File: config.mk
export PLATFORM = asap7
export DESIGN_NAME = sprite_line_fetch
export DESIGN_NICKNAME = d
export VERILOG_FILES = /design/src/rtl/sprite_line_fetch.sv
export SDC_FILE = /design/constraint.sdc
export NUM_CORES = 1
export LEC_CHECK = 0
export ABC_AREA = 1
export ABC_CLOCK_PERIOD_IN_PS = 425
export BUFFER_PORTS_ARGS = -buffer_cell BUFx2_ASAP7_75t_R
export CORE_ASPECT_RATIO = 0.9
export CORE_MARGIN = 1
export CORE_UTILIZATION = 30
export CORNER = TC
export DETAILED_ROUTE_END_ITERATION = 8
export SLEW_MARGIN = 30
export SYNTH_ARGS = -nofsm -noshare
export SYNTH_HDL_FRONTEND = slang
export SYNTH_SLANG_ARGS = --single-unit
File: constraint.sdc
# times in ps, capacitances in fF
create_clock -name i_clk -period 425 [get_ports i_clk]
set_clock_uncertainty 5 [all_clocks]
set_input_delay 0 -clock i_clk [delete_from_list [all_inputs] [get_ports i_clk]]
set_output_delay 0 -clock i_clk [all_outputs]
set_load 0.5 [all_outputs]
File: src/rtl/sprite_line_fetch.sv
// Sprite row prefetcher: on each line start, copies the covering sprite row from the RGB ROM into a
// 16-entry line buffer, then serves registered per-pixel colour/hit. Optional macro: SPRITE_TRANSPARENT_EN.
module sprite_line_fetch #(
   parameter int SPRITE_W = 16,
   parameter int SPRITE_H = 18,
   parameter int COORD_W  = 10,
   parameter int ADDR_W   = 9,
   parameter int TIMEOUT  = 4
) (
   input  logic               i_clk,
   input  logic               i_rst_n,
   input  logic               i_line_start,
   input  logic [COORD_W-1:0] i_line_y,
   input  logic [COORD_W-1:0] i_sprite_x,
   input  logic [COORD_W-1:0] i_sprite_y,
   input  logic               i_active,
   input  logic [COORD_W-1:0] i_x,
   output logic               o_rom_read,
   output logic [ADDR_W-1:0]  o_rom_address,
   input  logic [23:0]        i_rom_rgb_data,
   input  logic               i_rom_valid,
   output logic [23:0]        o_rgb,
   output logic               o_hit,
   output logic               o_fetch_err
);

   localparam int COL_W = (SPRITE_W > 1) ? $clog2(SPRITE_W) : 1;
   localparam int ROW_W = (SPRITE_H > 1) ? $clog2(SPRITE_H) : 1;
   localparam int CNT_W = $clog2(TIMEOUT + 1);
   localparam int DIF_W = COORD_W + 1;
   localparam logic signed [DIF_W-1:0] H_LIM = DIF_W'(SPRITE_H);
   localparam logic signed [DIF_W-1:0] W_LIM = DIF_W'(SPRITE_W);

   typedef enum logic [1:0] {
      S_IDLE,
      S_REQ,
      S_WAIT,
      S_DONE
   } state_t;

   state_t r_state;
   state_t w_state_next;

   logic [COORD_W-1:0] r_sprite_x;
   logic [ROW_W-1:0]   r_row;
   logic [COL_W-1:0]   r_col;
   logic [CNT_W-1:0]   r_wait_cnt;
   logic [23:0]        r_buf [SPRITE_W];

   logic signed [DIF_W-1:0] w_dy;
   logic signed [DIF_W-1:0] w_dx;
   logic                    w_row_hit;
   logic                    w_col_hit;
   logic                    w_timeout;
   logic                    w_adv;
   logic                    w_last_col;
   logic                    w_buf_valid;
   logic                    w_key;
   logic                    w_hit;
   logic [23:0]             w_pix;
   logic [ADDR_W-1:0]       w_addr;

   // Differences are taken one bit wider so a point left of / above the sprite goes negative instead of wrapping.
   assign w_dy      = $signed({1'b0, i_line_y}) - $signed({1'b0, i_sprite_y});
   assign w_row_hit = !w_dy[DIF_W-1] && (w_dy < H_LIM);

   assign w_timeout  = (r_state == S_WAIT) && !i_rom_valid && (r_wait_cnt == CNT_W'(TIMEOUT - 1));
   assign w_adv      = (r_state == S_WAIT) && (i_rom_valid || w_timeout);
   assign w_last_col = (r_col == COL_W'(SPRITE_W - 1));
   assign w_addr     = ADDR_W'(r_row) * ADDR_W'(SPRITE_W) + ADDR_W'(r_col);

   always_ff @(posedge i_clk or negedge i_rst_n) begin
      if (!i_rst_n) begin
         r_state <= S_IDLE;
      end else begin
         r_state <= w_state_next;
      end
   end

   // A line start overrides every state, which is what aborts an in-flight fetch.
   always_comb begin
      w_state_next = r_state;
      if (i_line_start) begin
         w_state_next = w_row_hit ? S_REQ : S_IDLE;
      end else begin
         case (r_state)
            S_REQ:   w_state_next = S_WAIT;
            S_WAIT:  if (w_adv) w_state_next = w_last_col ? S_DONE : S_REQ;
            default: w_state_next = r_state;
         endcase
      end
   end

   always_comb begin
      o_rom_read    = (r_state == S_REQ);
      o_rom_address = w_addr;
   end

   always_ff @(posedge i_clk or negedge i_rst_n) begin
      if (!i_rst_n) begin
         r_sprite_x  <= '0;
         r_row       <= '0;
         r_col       <= '0;
         r_wait_cnt  <= '0;
         o_fetch_err <= 1'b0;
      end else if (i_line_start) begin
         r_sprite_x <= i_sprite_x;
         r_wait_cnt <= '0;
         if (w_row_hit) begin
            r_row <= w_dy[ROW_W-1:0];
            r_col <= '0;
         end
      end else begin
         case (r_state)
            S_REQ: r_wait_cnt <= '0;
            S_WAIT: begin
               if (w_timeout) o_fetch_err <= 1'b1;
               if (w_adv) begin
                  if (!w_last_col) r_col <= r_col + COL_W'(1);
               end else begin
                  r_wait_cnt <= r_wait_cnt + CNT_W'(1);
               end
            end
            default: ;
         endcase
      end
   end

   // A timed-out pixel is stored as black so the row still completes.
   always_ff @(posedge i_clk) begin
      if (!i_line_start && w_adv) begin
         r_buf[r_col] <= i_rom_valid ? i_rom_rgb_data : 24'h000000;
      end
   end

   assign w_buf_valid = (r_state == S_DONE);
   assign w_dx        = $signed({1'b0, i_x}) - $signed({1'b0, r_sprite_x});
   assign w_col_hit   = !w_dx[DIF_W-1] && (w_dx < W_LIM);
   assign w_pix       = r_buf[w_dx[COL_W-1:0]];

`ifdef SPRITE_TRANSPARENT_EN
   assign w_key = (w_pix == 24'hFF00FF);
`else
   assign w_key = 1'b0;
`endif

   assign w_hit = i_active && w_buf_valid && w_col_hit && !w_key;

   always_ff @(posedge i_clk or negedge i_rst_n) begin
      if (!i_rst_n) begin
         o_hit <= 1'b0;
         o_rgb <= '0;
      end else begin
         o_hit <= w_hit;
         o_rgb <= w_hit ? w_pix : 24'h000000;
      end
   end

endmodule
# Yosys cells after proc, flatten, opt, wreduce, memory -nomap -nowiden
# Memory sizes are Yosys's and may differ from the RTL's.
# Cells that the tools add are included.
[word_totals] register_bits=50 ram_bits=384 input_bits=69 output_inout_bits=36 elab_cells=64 n_memories=1
[classes] n_addsub=5 n_lt_le_gt_ge=2 n_eq_ne=9 n_mux=17 bitwise=1 n_reduce_logical=21
[mem_list] name="r_buf" depth=16 word_bits=24 read_ports=1 rd_ports_with_merged_regs=0 wr=1 line="48" rtl="logic [23:0] r_buf [SPRITE_W];"
[ops] cell="$mux W24" n=2
[ops] cell="$lt A11 B6 Y1 const B" n=2
[ops] cell="$sub A10 B10 Y11" n=2
[ops] cell="$mux W4" n=5
[ops] cell="$add A9 B4 Y9" n=1
[ops] cell="$logic_and A1 B1 Y1" n=8
[ops] cell="$mux W2" n=3
[ops] cell="$mux W3" n=2
[ops] cell="$ne A3 B3 Y1 const B" n=2
[ops] cell="$pmux W3 S2" n=1
[ops] cell="$reduce_and A2 Y1" n=3
[ops] cell="$add A4 B1 Y4 const B" n=1
[ops] cell="$eq A2 B2 Y1 const B" n=2
[ops] cell="$eq A4 B4 Y1 const B" n=1
[ops] cell="$logic_not A1 Y1" n=4
[ops] cell="$pmux W2 S2" n=1
[ops] cell="$reduce_and A4 Y1" n=1
[ops] cell="$reduce_bool A2 Y1" n=2
[ops] cell="$add A3 B1 Y3 const B" n=1
[ops] cell="$eq A3 B2 Y1 const B" n=1
[ops] cell="$mux W1" n=3
[ops] cell="$reduce_and A3 Y1" n=1
[ops] cell="$reduce_bool A3 Y1" n=1
[ops] cell="$eq A2 B1 Y1 const B" n=1
[ops] cell="other kinds (4)" n=4

# Longest topological paths before layout
# Gate-level depths: netlist of run 1.
[logic_depth] word_depth=8 mapped_depth=17 ltp_nobuf=17

# Worst setup path before layout of run 1
# No wires, ideal clock.
[synth_timing] path_kind="register to register" from="reg r_sprite_x[0]" to="reg o_rgb[2]" setup_time_ps=26.2 arrival_ps=367.0 t_required_ps=393.8 setup_slack_ps=26.9 path_stages_with_launch=14 n_path_buf=3 period_less_slack_ps=398.1 path_cell_list="DFFASRHQNx1 NOR2x1 INVx1 FAx1 BUFx2 INVx1 BUFx2 BUFx2 AO21x1 AO21x1 AO21x1 AOI21x1 NOR2x1 NOR2x1"
[synth_via] elab_chain_len=5 word_cells_on_any_way=7 cone_classes="add/sub (1); order compare (1); mux (1); reduce/logical (3); memory (1)"
[synth_rtl] element="from (decl)" line="44" rtl="logic [COORD_W-1:0] r_sprite_x;"
[synth_rtl] element="from (signal assigned)" line="107" rtl="r_sprite_x <= i_sprite_x;"
[synth_rtl] element="$sub A10 B10 Y11 *" line="137" rtl="assign w_dx = $signed({1'b0, i_x}) - $signed({1'b0, r_sprite_x});"
[synth_rtl] element="$lt A11 B6 Y1 or $logic_not A1 Y1 (tied branches)" line="138" rtl="assign w_col_hit = !w_dx[DIF_W-1] && (w_dx < W_LIM);"
[synth_rtl] element="$logic_and A1 B1 Y1" line="138"
[synth_rtl] element="$logic_and A1 B1 Y1" line="147" rtl="assign w_hit = i_active && w_buf_valid && w_col_hit && !w_key;"
[synth_rtl] element="$mux W24 *" line="155" rtl="o_rgb <= w_hit ? w_pix : 24'h000000;"
[synth_rtl] element="to (signal assigned)" line="155"
[synth_rtl] element="to (decl)" line="22" rtl="output logic [23:0] o_rgb,"
# Mark *: on every way between the ends. The rest lies on a longest branch, timed or not.
# A chain may end at the register's enable or synchronous reset.

# Worst setup path in the final report of run 1
[layout_timing] from="reg r_sprite_x[0]" to="reg o_rgb[19]"
# The elaborated chain is that of the path after synthesis.

==> run metrics, run 1 <==
status=finished clean; Non-Filler Instances=~2900; Final Cell Area=between 300 and 400 um2; vias=~21000; Nets=between 2000 and 3000; later-pin clock latency in the skew report=approximately 100 ps; worst-path cell chain=NOR2x1, INVx1, FAx1, BUFx3, INVx3, BUFx3, AO21x1, AOI21x1, OR3x1, AND3x1, NOR2x1, NOR2x2; share of the synthesized area in the top cell type=between 30 and 40%; GP Congestion=roughly 0.55; Max Clk Rate=~2500 MHz; reg2reg path depth=12; Hold Path Depth=5; dpl cell area=between 300 and 400 um2; routed length per instance=2.51 um; asr flop ratio synth=11.5%; die height=roughly 32 um; Iter 0 DRT Violations=443; Num CTS Buffers=25; period utilization=a little over nine tenths; max cap viols=0; Arr. time, crit path=around 470 ps; Yosys top cell by area=DFFHQNx1; CP peak stage delay=63 ps; # rows=between 100 and 150; H-tree depth=1; Avg Synthesized Cell Area=around 0.13 um2; DIE AREA=roughly 0.0012 mm2; Total GRT Usage=under 10%; vias in the first global route=between 15000 and 20000; Syn. warnings=1; drt pass-1 iters=4; most common cell in the netlist=AO21x1; global-route wire length before repair=between 10000 and 15000 um; chip width=~36 um; port bufs=between 100 and 150; Post-route DRC=0; worst hold path type=in -> reg; Leakage=293 nW; ant diodes=0; Clock transition at path regs=between 15 and 20 ps; Slew Limit Fails=0; Tightest Pin Transition=around 190 ps; Period minus WS final=400 ps; CTS max path bufs=3; Slew headroom=just under 40%; Buf/Inv on CP=4; endpoints failing hold=0; Congestion Overflow GR=0; smallest hold slack=roughly 4.4 ps; Main synth FF type=DFFHQNx1; Crit path required time=between 400 and 500 ps; HPWL Detailed=4540 um; RSZ-0062 raised after global routing=false; CP Depth=12; post-synthesis instance area=approximately 310 um2; final wirelength=roughly 7300 um; Detail Route Antenna Nets=0; Initial Util=30.2%; Setup CP Type=reg -> reg; TritonCTS clock tree=done; Clock Root Buffer=BUFx8; I/O pin count=105; Synth Instances=around 2300; power per cell area=approximately 10000 mW/mm2; Setup Viol. Count Final=0; Yosys reg bits=434; Critical Path End Type=register; Slowest cell on crit path=DFFASRHQNx1; CP Launch Type=register; Num Clock Sinks=around 430; core area=just over 0.001 mm2; Worst path top cell family by delay=buffers and inverters; P&R area growth vs syn=11.7%; Vias/cell=between 7 and 8; Worst VDD drop=approximately 4.4 mV; largest net degree at the start of global routing=58; Post-synth top cells=538 x AO21x1, 465 x NOR2x1, 384 x DFFHQNx1; Cell variety after synth=40; sequential share of the synthesized area=around 43%; ranking of synthesized cells by area=DFFHQNx1 36%, AO21x1 15%, NOR2x1 13%; Crit Path Max Fanout=14; share of layout cells above drive strength 1=between 20 and 30%; Cells after DPL=2662
[cell type report]
| class | count | area, um2 |
|---|---|---|
| Fill cell | 4701 | 675 |
| Multi-Input combinational cell | 1621 | 155 |
| Clock buffer | 39 | 9.75 |
| Sequential cell | 434 | 131 |
| Clock inverter | 7 | 1.01 |
| Tap cell | 281 | 8.19 |
| Tie cell | 50 | 2.19 |
| Inverter | 97 | 4.56 |
| Timing Repair Buffer | 378 | 31.7 |
[kinds of logic (layout without fill, tap and decap cells)]
| family | Yosys count | after routing | share of synthesized area, % |
|---|---|---|---|
| DFF | 434 | 434 | 42.6 |
| buffers and inverters | 287 | 521 | 6.94 |
| other | 1 | 50 | 0.0142 |
| adders and majority gates | 5 | 5 | 0.284 |
| AOI/OAI and AO/OA | 874 | 874 | 27.4 |
| and+or+nand+nor | 719 | 719 | 21.5 |
| xor gates and xnor gates | 23 | 23 | 1.22 |
[flip-flops by register name (all words and copies together), names as in the netlist]
register	cells
o_fetch_err	1
r_state	2
o_rgb	24
o_hit	1
r_buf	384
r_wait_cnt	3
r_col	4
r_row	5
r_sprite_x	10
[worst min-delay path: stages]
cell,delay (ps)
BUFx2,15
BUFx2,20
BUFx2,21
AND2x2,34
AO21x1,28
[timing repair]
action / in CTS / in global routing
pin swaps: 1 / 0
setup buffers: 1 / 0
hold endpoints to repair: 438 / 0
endpoints found under the setup margin: 24 / 1
resized for setup: 0 / 1
hold buffers: 198 / 0
[cells in the final DEF (no fill, tap or decap), types with 10 or more instances in the layout]
cell type,synthesis,final
NOR2x1,465,465
XOR2x2,15,15
AND2x2,39,39
OR3x1,78,78
BUFx6f,20,43
AND3x1,51,51
NOR2x2,22,22
DFFHQNx1,384,384
AO21x1,538,538
TIEHIx1,1,50
AO21x2,121,121
INVx1,85,82
INVx2,9,10
NAND2x1,38,38
BUFx3,37,29
DFFASRHQNx1,50,50
AOI21x1,182,182
BUFx16f,0,22
BUFx2,116,307
OAI21x1,22,22
[final timing paths]
kind	startpoint	endpoint	slack, ps
min in group asynchronous	i_rst_n	r_col[3]$_DFFE_PN0P_	16
max	r_sprite_x[0]$_DFFE_PN0P_	o_rgb[19]$_DFF_PN0_	25
max reg2reg	r_sprite_x[0]$_DFFE_PN0P_	o_rgb[19]$_DFF_PN0_	25
min	i_rom_rgb_data[14]	r_buf[3][14]$_DFFE_PP_	4
max in group asynchronous	i_rst_n	o_rgb[12]$_DFF_PN0_	317
min reg2reg	r_wait_cnt[2]$_DFFE_PN0P_	r_wait_cnt[2]$_DFFE_PN0P_	49
[power breakdown]
part           internal, W  switching [W]  leakage, nW
sequential         0.00143       0.000123         90.2
clock             0.000488       0.000447         16.1
combinational     0.000533       0.000517          187
total              0.00246        0.00109          293
[stage by stage]
stage | TNS (ps) | setup WS [ps] | util (%) | power [W]
after global routing | 0 | 0.197 | 33.7 | 0.00365
after CTS | 0 | 23.0 | 33.7 | 0.00355
after global placement | -881 | -41.5 | 31.2 | 0.00260
after floorplan | 0 | 26.9 | - | 0.00246
after detailed placement | -974 | -45.9 | 31.2 | 0.00260
final | 0 | 25.2 | 33.7 | 0.00354
[layer usage]
metal,track usage (%),wire length [um],vias to the layer above
M6,0,0,0
M4,1.61,591,77
M1,-,-,8250
M3,14.5,3320,910
M2,19.8,3310,11837
M5,0.655,87,0
M7,0,0,-
Power figures use the tool's default switching activity.
==> run 2, diff against run 1 <==
- ABC_CLOCK_PERIOD_IN_PS: 425 -> 376
- clock period: 425 -> 376 ps (I/O delays scaled with it)
==> run metrics, run 2 (synthesis results as in run 1) <==
P_int=0.00281 W (+15%); Critical Path End Type=register; setup slack at placement=7.71 ps (+53.6 ps); Initial Util=30.2% (unchanged); P&R area growth vs syn=12.7%; Max Clk Rate=2680 MHz (+7.0%); Iter 0 DRT Violations=344 (-22%); sequential share of power=43.7% (-0.3 points); max cap viols=0 (unchanged); DIE AREA=0.00116 mm2 (unchanged); GP Congestion=0.551 (+0.33%); Detail Route Antenna Nets=0 (unchanged); CP Launch Type=register; Vias/cell=7.15 (-1.4%); Setup CP Type=reg -> reg; fillers=4761 (+1.3%); TritonCTS clock tree=done; port bufs=104 (unchanged); Crit path required time=444 ps (-49 ps); Clock Root Buffer=BUFx8; DR WL M4=615 um (+4.1%); final wirelength=7260 um (-0.68%); power per cell area=11600 mW/mm2 (+13%); # rows=112 (unchanged); Psw=0.00121 W (+11%); Setup Viol. Count Final=0 (unchanged); Highest Signal Layer=M5; Num Clock Sinks=434 (unchanged); Post-route DRC=0 (unchanged); vias in the first global route=19048 (+1.3%); Leakage=299 nW (+2.1%); die height=32.4 um (unchanged); Tightest Pin Transition=100 ps (-93.3 ps); share of layout cells above drive strength 1=26.1% (+0.61 points); drt pass-1 iters=4 (unchanged); status=finished clean; Slew Limit Fails=0 (unchanged); later-pin clock latency in the skew report=98 ps (-3 ps); biggest regs=r_buf: 384 flops, o_rgb: 24 flops, r_sprite_x: 10 flops; Reg2Reg Setup Slack=2 ps (-23 ps); Arr. time, crit path=442 ps (-27 ps); I/O pin count=105 (unchanged); switching portion of total power=30.0% (-0.66 points); M3 WL post-DR=3330 um (+0.54%); postcts setup bufs=0 (-1); Slew headroom=68.7% (+29 points); most frequent cells in the layout=538 x AO21x1, 465 x NOR2x1, 384 x DFFHQNx1; Worst VDD drop=4.39 mV (-0.52%); Period minus WS final=374 ps (-26.2 ps); M2 Wirelength=3170 um (-4.4%); vias=20919 (-0.74%); global-route wire length before repair=11000 um (+0.36%); Setup TNS=0 ps (unchanged); routed length per instance=2.48 um (-1.3%); largest net degree at the start of global routing=51 (-12%); Crit Path Max Fanout=25 (+11); chip width=35.8 um (unchanged); Clock transition at path regs=18 ps (about the same); Pwr Total=0.00402 W (+14%); worst hold path type=in -> reg; Comb pwr share=30.0% (+0.4 points); Register Area=131 um2 (unchanged); RSZ-0062 raised after global routing=true; CTS max path bufs=3 (unchanged); Num CTS Buffers=25 (unchanged); Congestion Overflow GR=0 (unchanged); ant diodes=0 (unchanged); HPWL Detailed=4680 um (+3.1%); max reg flops=384 (unchanged); Total GRT Usage=7.51% (about the same); Nets=2699 (+0.75%); area of the multi-input gates=155 um2 (about the same); setup ws final=2.39 ps (-22.8 ps); H-tree depth=1 (unchanged); period utilization=99.4% (+5.3 points); endpoints failing hold=0 (unchanged); commonest non-fill, non-tap cell in the layout=AO21x1; Top reg by flops=r_buf; Clk pwr share=26.3% (about the same); core area=0.00102 mm2 (unchanged)
[run 2: cell count changes in the layout (fill, tap and decap cells not counted), sizes merged]
cell,delta
CKINVDC,-1
BUF,+23
INV,-3
[run 2: layout make-up]
cell class                 count  share of cell area [%]
clock buffer                  42                    2.99
inverter                      97                    1.35
clock inverter                 3                  0.0715
tap                          281                    2.36
tie                           50                   0.631
sequential                   434                    37.8
multi-input combinational   1621                    44.8
timing repair buffer         398                    10.0
[run 2: timing repair]
action | CTS | global route
hold buffers | 189 | 0
pin swaps | 0 | 20
endpoints found under the hold margin | 460 | 0
setup endpoints to repair | 1 | 43
[run 2: metrics by stage]
| step | util [%] | hold slack, ps | cell area [um2] | instances |
|---|---|---|---|---|
| 3_5_place_dp | 31.5 | 19.1 | 321 | 2692 |
| 2_1_floorplan | - | -26.2 | 310 | 2392 |
| 4_1_cts | 33.9 | 0.481 | 346 | 2926 |
| 3_3_place_gp | 31.5 | 18.8 | 321 | 2692 |
| 6_report | 34.0 | 6.90 | 347 | 2926 |
| 5_1_grt | 34.0 | 3.36 | 347 | 2926 |
[run 2: worst paths after layout]
path / cells past startpoint / from / to
hold reg to reg: 1 / r_wait_cnt[2]$_DFFE_PN0P_ / r_wait_cnt[2]$_DFFE_PN0P_
setup reg to reg: 11 / r_sprite_x[0]$_DFFE_PN0P_ / o_rgb[10]$_DFF_PN0_
max in group asynchronous: 8 / i_rst_n / o_rgb[8]$_DFF_PN0_
min in group asynchronous: 8 / i_rst_n / o_rgb[4]$_DFF_PN0_
hold / removal: 5 / i_rom_rgb_data[23] / r_buf[4][23]$_DFFE_PP_
setup / recovery: 11 / r_sprite_x[0]$_DFFE_PN0P_ / o_rgb[10]$_DFF_PN0_
[run 2: power by group through the flow]
stage | clock (W) | sequential, W | combinational (W)
after floorplan | 0 | 0.00179 | 0.000995
after global placement | 0 | 0.00180 | 0.00115
after detailed placement | 0 | 0.00180 | 0.00115
after CTS | 0.00106 | 0.00176 | 0.00120
after global routing | 0.00110 | 0.00177 | 0.00127
final | 0.00106 | 0.00176 | 0.00121
[run 2: critical path: stages (launching register included)]
cell         delay, ps
DFFASRHQNx1         64
BUFx3               25
AND2x2              21
NOR2x1              31
INVx4               18
BUFx6f              29
BUFx3               45
AOI21x1             16
OR3x1               17
AND3x1              28
NOR2x1              17
NOR2x2              12
[run 2: metal layers]
layer | up-vias | track usage [%]
M1 | 8288 | -
M2 | 11684 | 19.0
M3 | 873 | 14.6
M4 | 74 | 1.92
M5 | 0 | 1.01
M6 | 0 | 0
M7 | - | 0
==> run 3, diff against run 2 <==
- ABC_AREA: 1 -> not set
==> run metrics, run 3 <==
period utilization=109% (+9.8 points); Slew headroom=49.6% (-19 points); later-pin clock latency in the skew report=97 ps (about the same); RSZ-0062 raised after global routing=true; asr flop ratio synth=11.5% (unchanged); Top reg by flops=r_buf; Post-route DRC=0 (unchanged); Syn. warnings=1 (unchanged); Yosys reg bits=434 (unchanged); # rows=111 (-0.89%); area of the multi-input gates=154 um2 (-0.74%); Synth Instances=2288 (-2.3%); Avg Synthesized Cell Area=0.133 um2 (+1.3%); CP Launch Type=register; global-route wire length before repair=10800 um (-1.2%); I/O pin count=105 (unchanged); share of layout cells above drive strength 1=31.8% (+5.7 points); power per cell area=9350 mW/mm2 (-19%); CTS max path bufs=3 (unchanged); max cap viols=0 (unchanged); Vias/cell=7.43 (+3.9%); Detail Route Antenna Nets=0 (unchanged); Period minus WS final=411 ps (+37.0 ps); Final Cell Area=344 um2 (-0.78%); sequential share of the synthesized area=43.0% (+0.46 points); port bufs=104 (unchanged); Crit path required time=444 ps (about the same); HPWL Detailed=4650 um (-0.54%); TritonCTS clock tree=done; max reg flops=384 (unchanged); core area=0.00101 mm2 (-1.4%); Arr. time, crit path=478 ps (+37 ps); failing checks=setup timing; smallest hold slack=2.66 ps (-4.24 ps); Critical Path End Type=register; Cell variety after synth=44 (+10%); ant diodes=0 (unchanged); P&R area growth vs syn=13.1%; worst hold path type=in -> async; Clock transition at path regs=18 ps (about the same); share of the synthesized area in the top cell type=36.8% (+0.40 points); commonest non-fill, non-tap cell in the layout=AO21x1; chip width=35.6 um (-0.51%); DIE AREA=0.00115 mm2 (-1.0%); H-tree depth=1 (unchanged); Setup CP Type=reg -> reg; die height=32.2 um (-0.51%); post-synthesis instance area=304 um2 (-1.1%); Clock Root Buffer=BUFx8; Nets=2631 (-2.5%); Yosys top cell by area=DFFHQNx1; Leakage=306 nW (+2.2%); setup ws final=-34.6 ps (-37.0 ps); Worst VDD drop=4.48 mV (+2.1%); Slew Limit Fails=0 (unchanged); vias in the first global route=19389 (+1.8%); Initial Util=30.3% (+0.090 points); Num Clock Sinks=434 (unchanged); fillers=4434 (-6.9%); largest net degree at the start of global routing=68 (+33%); Register Area=131 um2 (unchanged); final wirelength=7170 um (-1.2%); Final Util=34.2% (+0.20 points); biggest regs=r_buf: 384 flops, o_rgb: 24 flops, r_sprite_x: 10 flops; most common cell in the netlist=AO21x1; most frequent cells in the layout=451 x AO21x1, 398 x NOR2x1, 384 x DFFHQNx1; Crit Path Max Fanout=15 (-40%); GP Congestion=0.548 (-0.71%); routed length per instance=2.51 um (+1.2%); Setup Viol. Count Final=25 (+25); Max Clk Rate=2440 MHz (-9.0%); Non-Filler Instances=2855 (-2.4%); Cells after DPL=2628 (-2.4%); Tightest Pin Transition=161 ps (+60.9 ps); Iter 0 DRT Violations=435 (+26%); Congestion Overflow GR=0 (unchanged); drt pass-1 iters=5 (+1); status=finished, violations left; Main synth FF type=DFFHQNx1; Post-synth top cells=451 x AO21x1, 398 x NOR2x1, 384 x DFFHQNx1; dpl cell area=321 um2 (-0.14%); vias=21199 (+1.3%); Total GRT Usage=7.36% (-0.15 points); endpoints failing hold=0 (unchanged); Num CTS Buffers=24 (-4.0%); ranking of synthesized cells by area=DFFHQNx1 37%, AO21x1 13%, NOR2x1 11%
## run 3: cell count changes after synthesis, moves of 32 or more
| cell | change |
|---|---|
| AOI211x1 | +95 |
| AO21x1 | -87 |
| OA211x2 | +112 |
| AND3x1 | -32 |
| AO21x2 | -120 |
| NOR2x1 | -67 |
| AOI21x1 | -173 |
| AND2x2 | +103 |
| OR2x2 | +58 |
| BUFx2 | +63 |
## run 3: timing repair
action                                  in CTS  in global routing
setup buffers                                0                  1
hold buffers                               182                  0
pin swaps                                    0                  3
resized for setup                            1                  0
endpoints found under the setup margin      25                 25
hold endpoints to repair                   482                  0
## run 3: stage by stage
| stage | setup TNS (ps) | power, W | setup slack [ps] |
|---|---|---|---|
| global placement | -554 | 0.00221 | -29.5 |
| global route | -870 | 0.00330 | -44.8 |
| detailed placement | -508 | 0.00222 | -28.1 |
| CTS | -676 | 0.00323 | -37.6 |
| floorplan | -357 | 0.00207 | -26.8 |
| finish | -619 | 0.00322 | -34.6 |
## run 3: final cells by class
class	count	share of cell area [%]
clock inverter	7	0.174
sequential	434	38.1
timing repair buffer	387	9.83
clock buffer	37	2.70
tie	50	0.636
multi-input combinational	1551	44.8
inverter	111	1.42
tap	278	2.36
## run 3: cells by family after synthesis
| family | share of synthesized area [%] |
|---|---|
| AOI/OAI and AO/OA | 27.0 |
| xor gates and xnor gates | 1.65 |
| adders and majority gates | 0.460 |
| buffers and inverters | 6.28 |
| DFF | 43.0 |
| other | 0.0144 |
| and+or+nand+nor | 21.6 |
## run 3: critical path: stages (launching register included)
cell         delay [ps]
DFFASRHQNx1          62
OR2x2                31
FAx1                 29
INVx1                17
MAJx2                32
MAJx2                30
XNOR2x1              14
AND5x1               42
OA211x2              29
AND4x2               38
BUFx12f              21
OA21x2               27
## run 3: final timing paths
| check | startpoint | end | slack, ps | depth (start not counted) |
|---|---|---|---|---|
| worst max-delay path | r_sprite_x[0]$_DFFE_PN0P_ | o_rgb[20]$_DFF_PN0_ | -35 | 11 |
| worst min-delay path | i_rst_n | r_row[0]$_DFFE_PN0P_ | 3 | 7 |
| worst max register to register | r_sprite_x[0]$_DFFE_PN0P_ | o_rgb[20]$_DFF_PN0_ | -35 | 11 |
| worst min register to register | r_row[3]$_DFFE_PN0P_ | r_row[3]$_DFFE_PN0P_ | 53 | 1 |
| max in group asynchronous | i_rst_n | o_rgb[20]$_DFF_PN0_ | 297 | 8 |
| min in group i_clk | i_active | o_hit$_DFF_PN0_ | 3 | 5 |
## run 3: power breakdown
group | internal (W) | switching [W]
sequential | 0.00140 | 0.0000452
combinational | 0.000393 | 0.000378
clock | 0.000518 | 0.000486
## run 3: metal layers
| metal | wire length (um) | track usage, % | vias to the layer above |
|---|---|---|---|
| M7 | 0 | 0 | - |
| M1 | - | - | 8168 |
| M3 | 3460 | 15.2 | 974 |
| M2 | 3070 | 18.4 | 11928 |
| M5 | 161 | 1.07 | 0 |
| M6 | 0 | 0 | 0 |
| M4 | 477 | 1.06 | 129 |
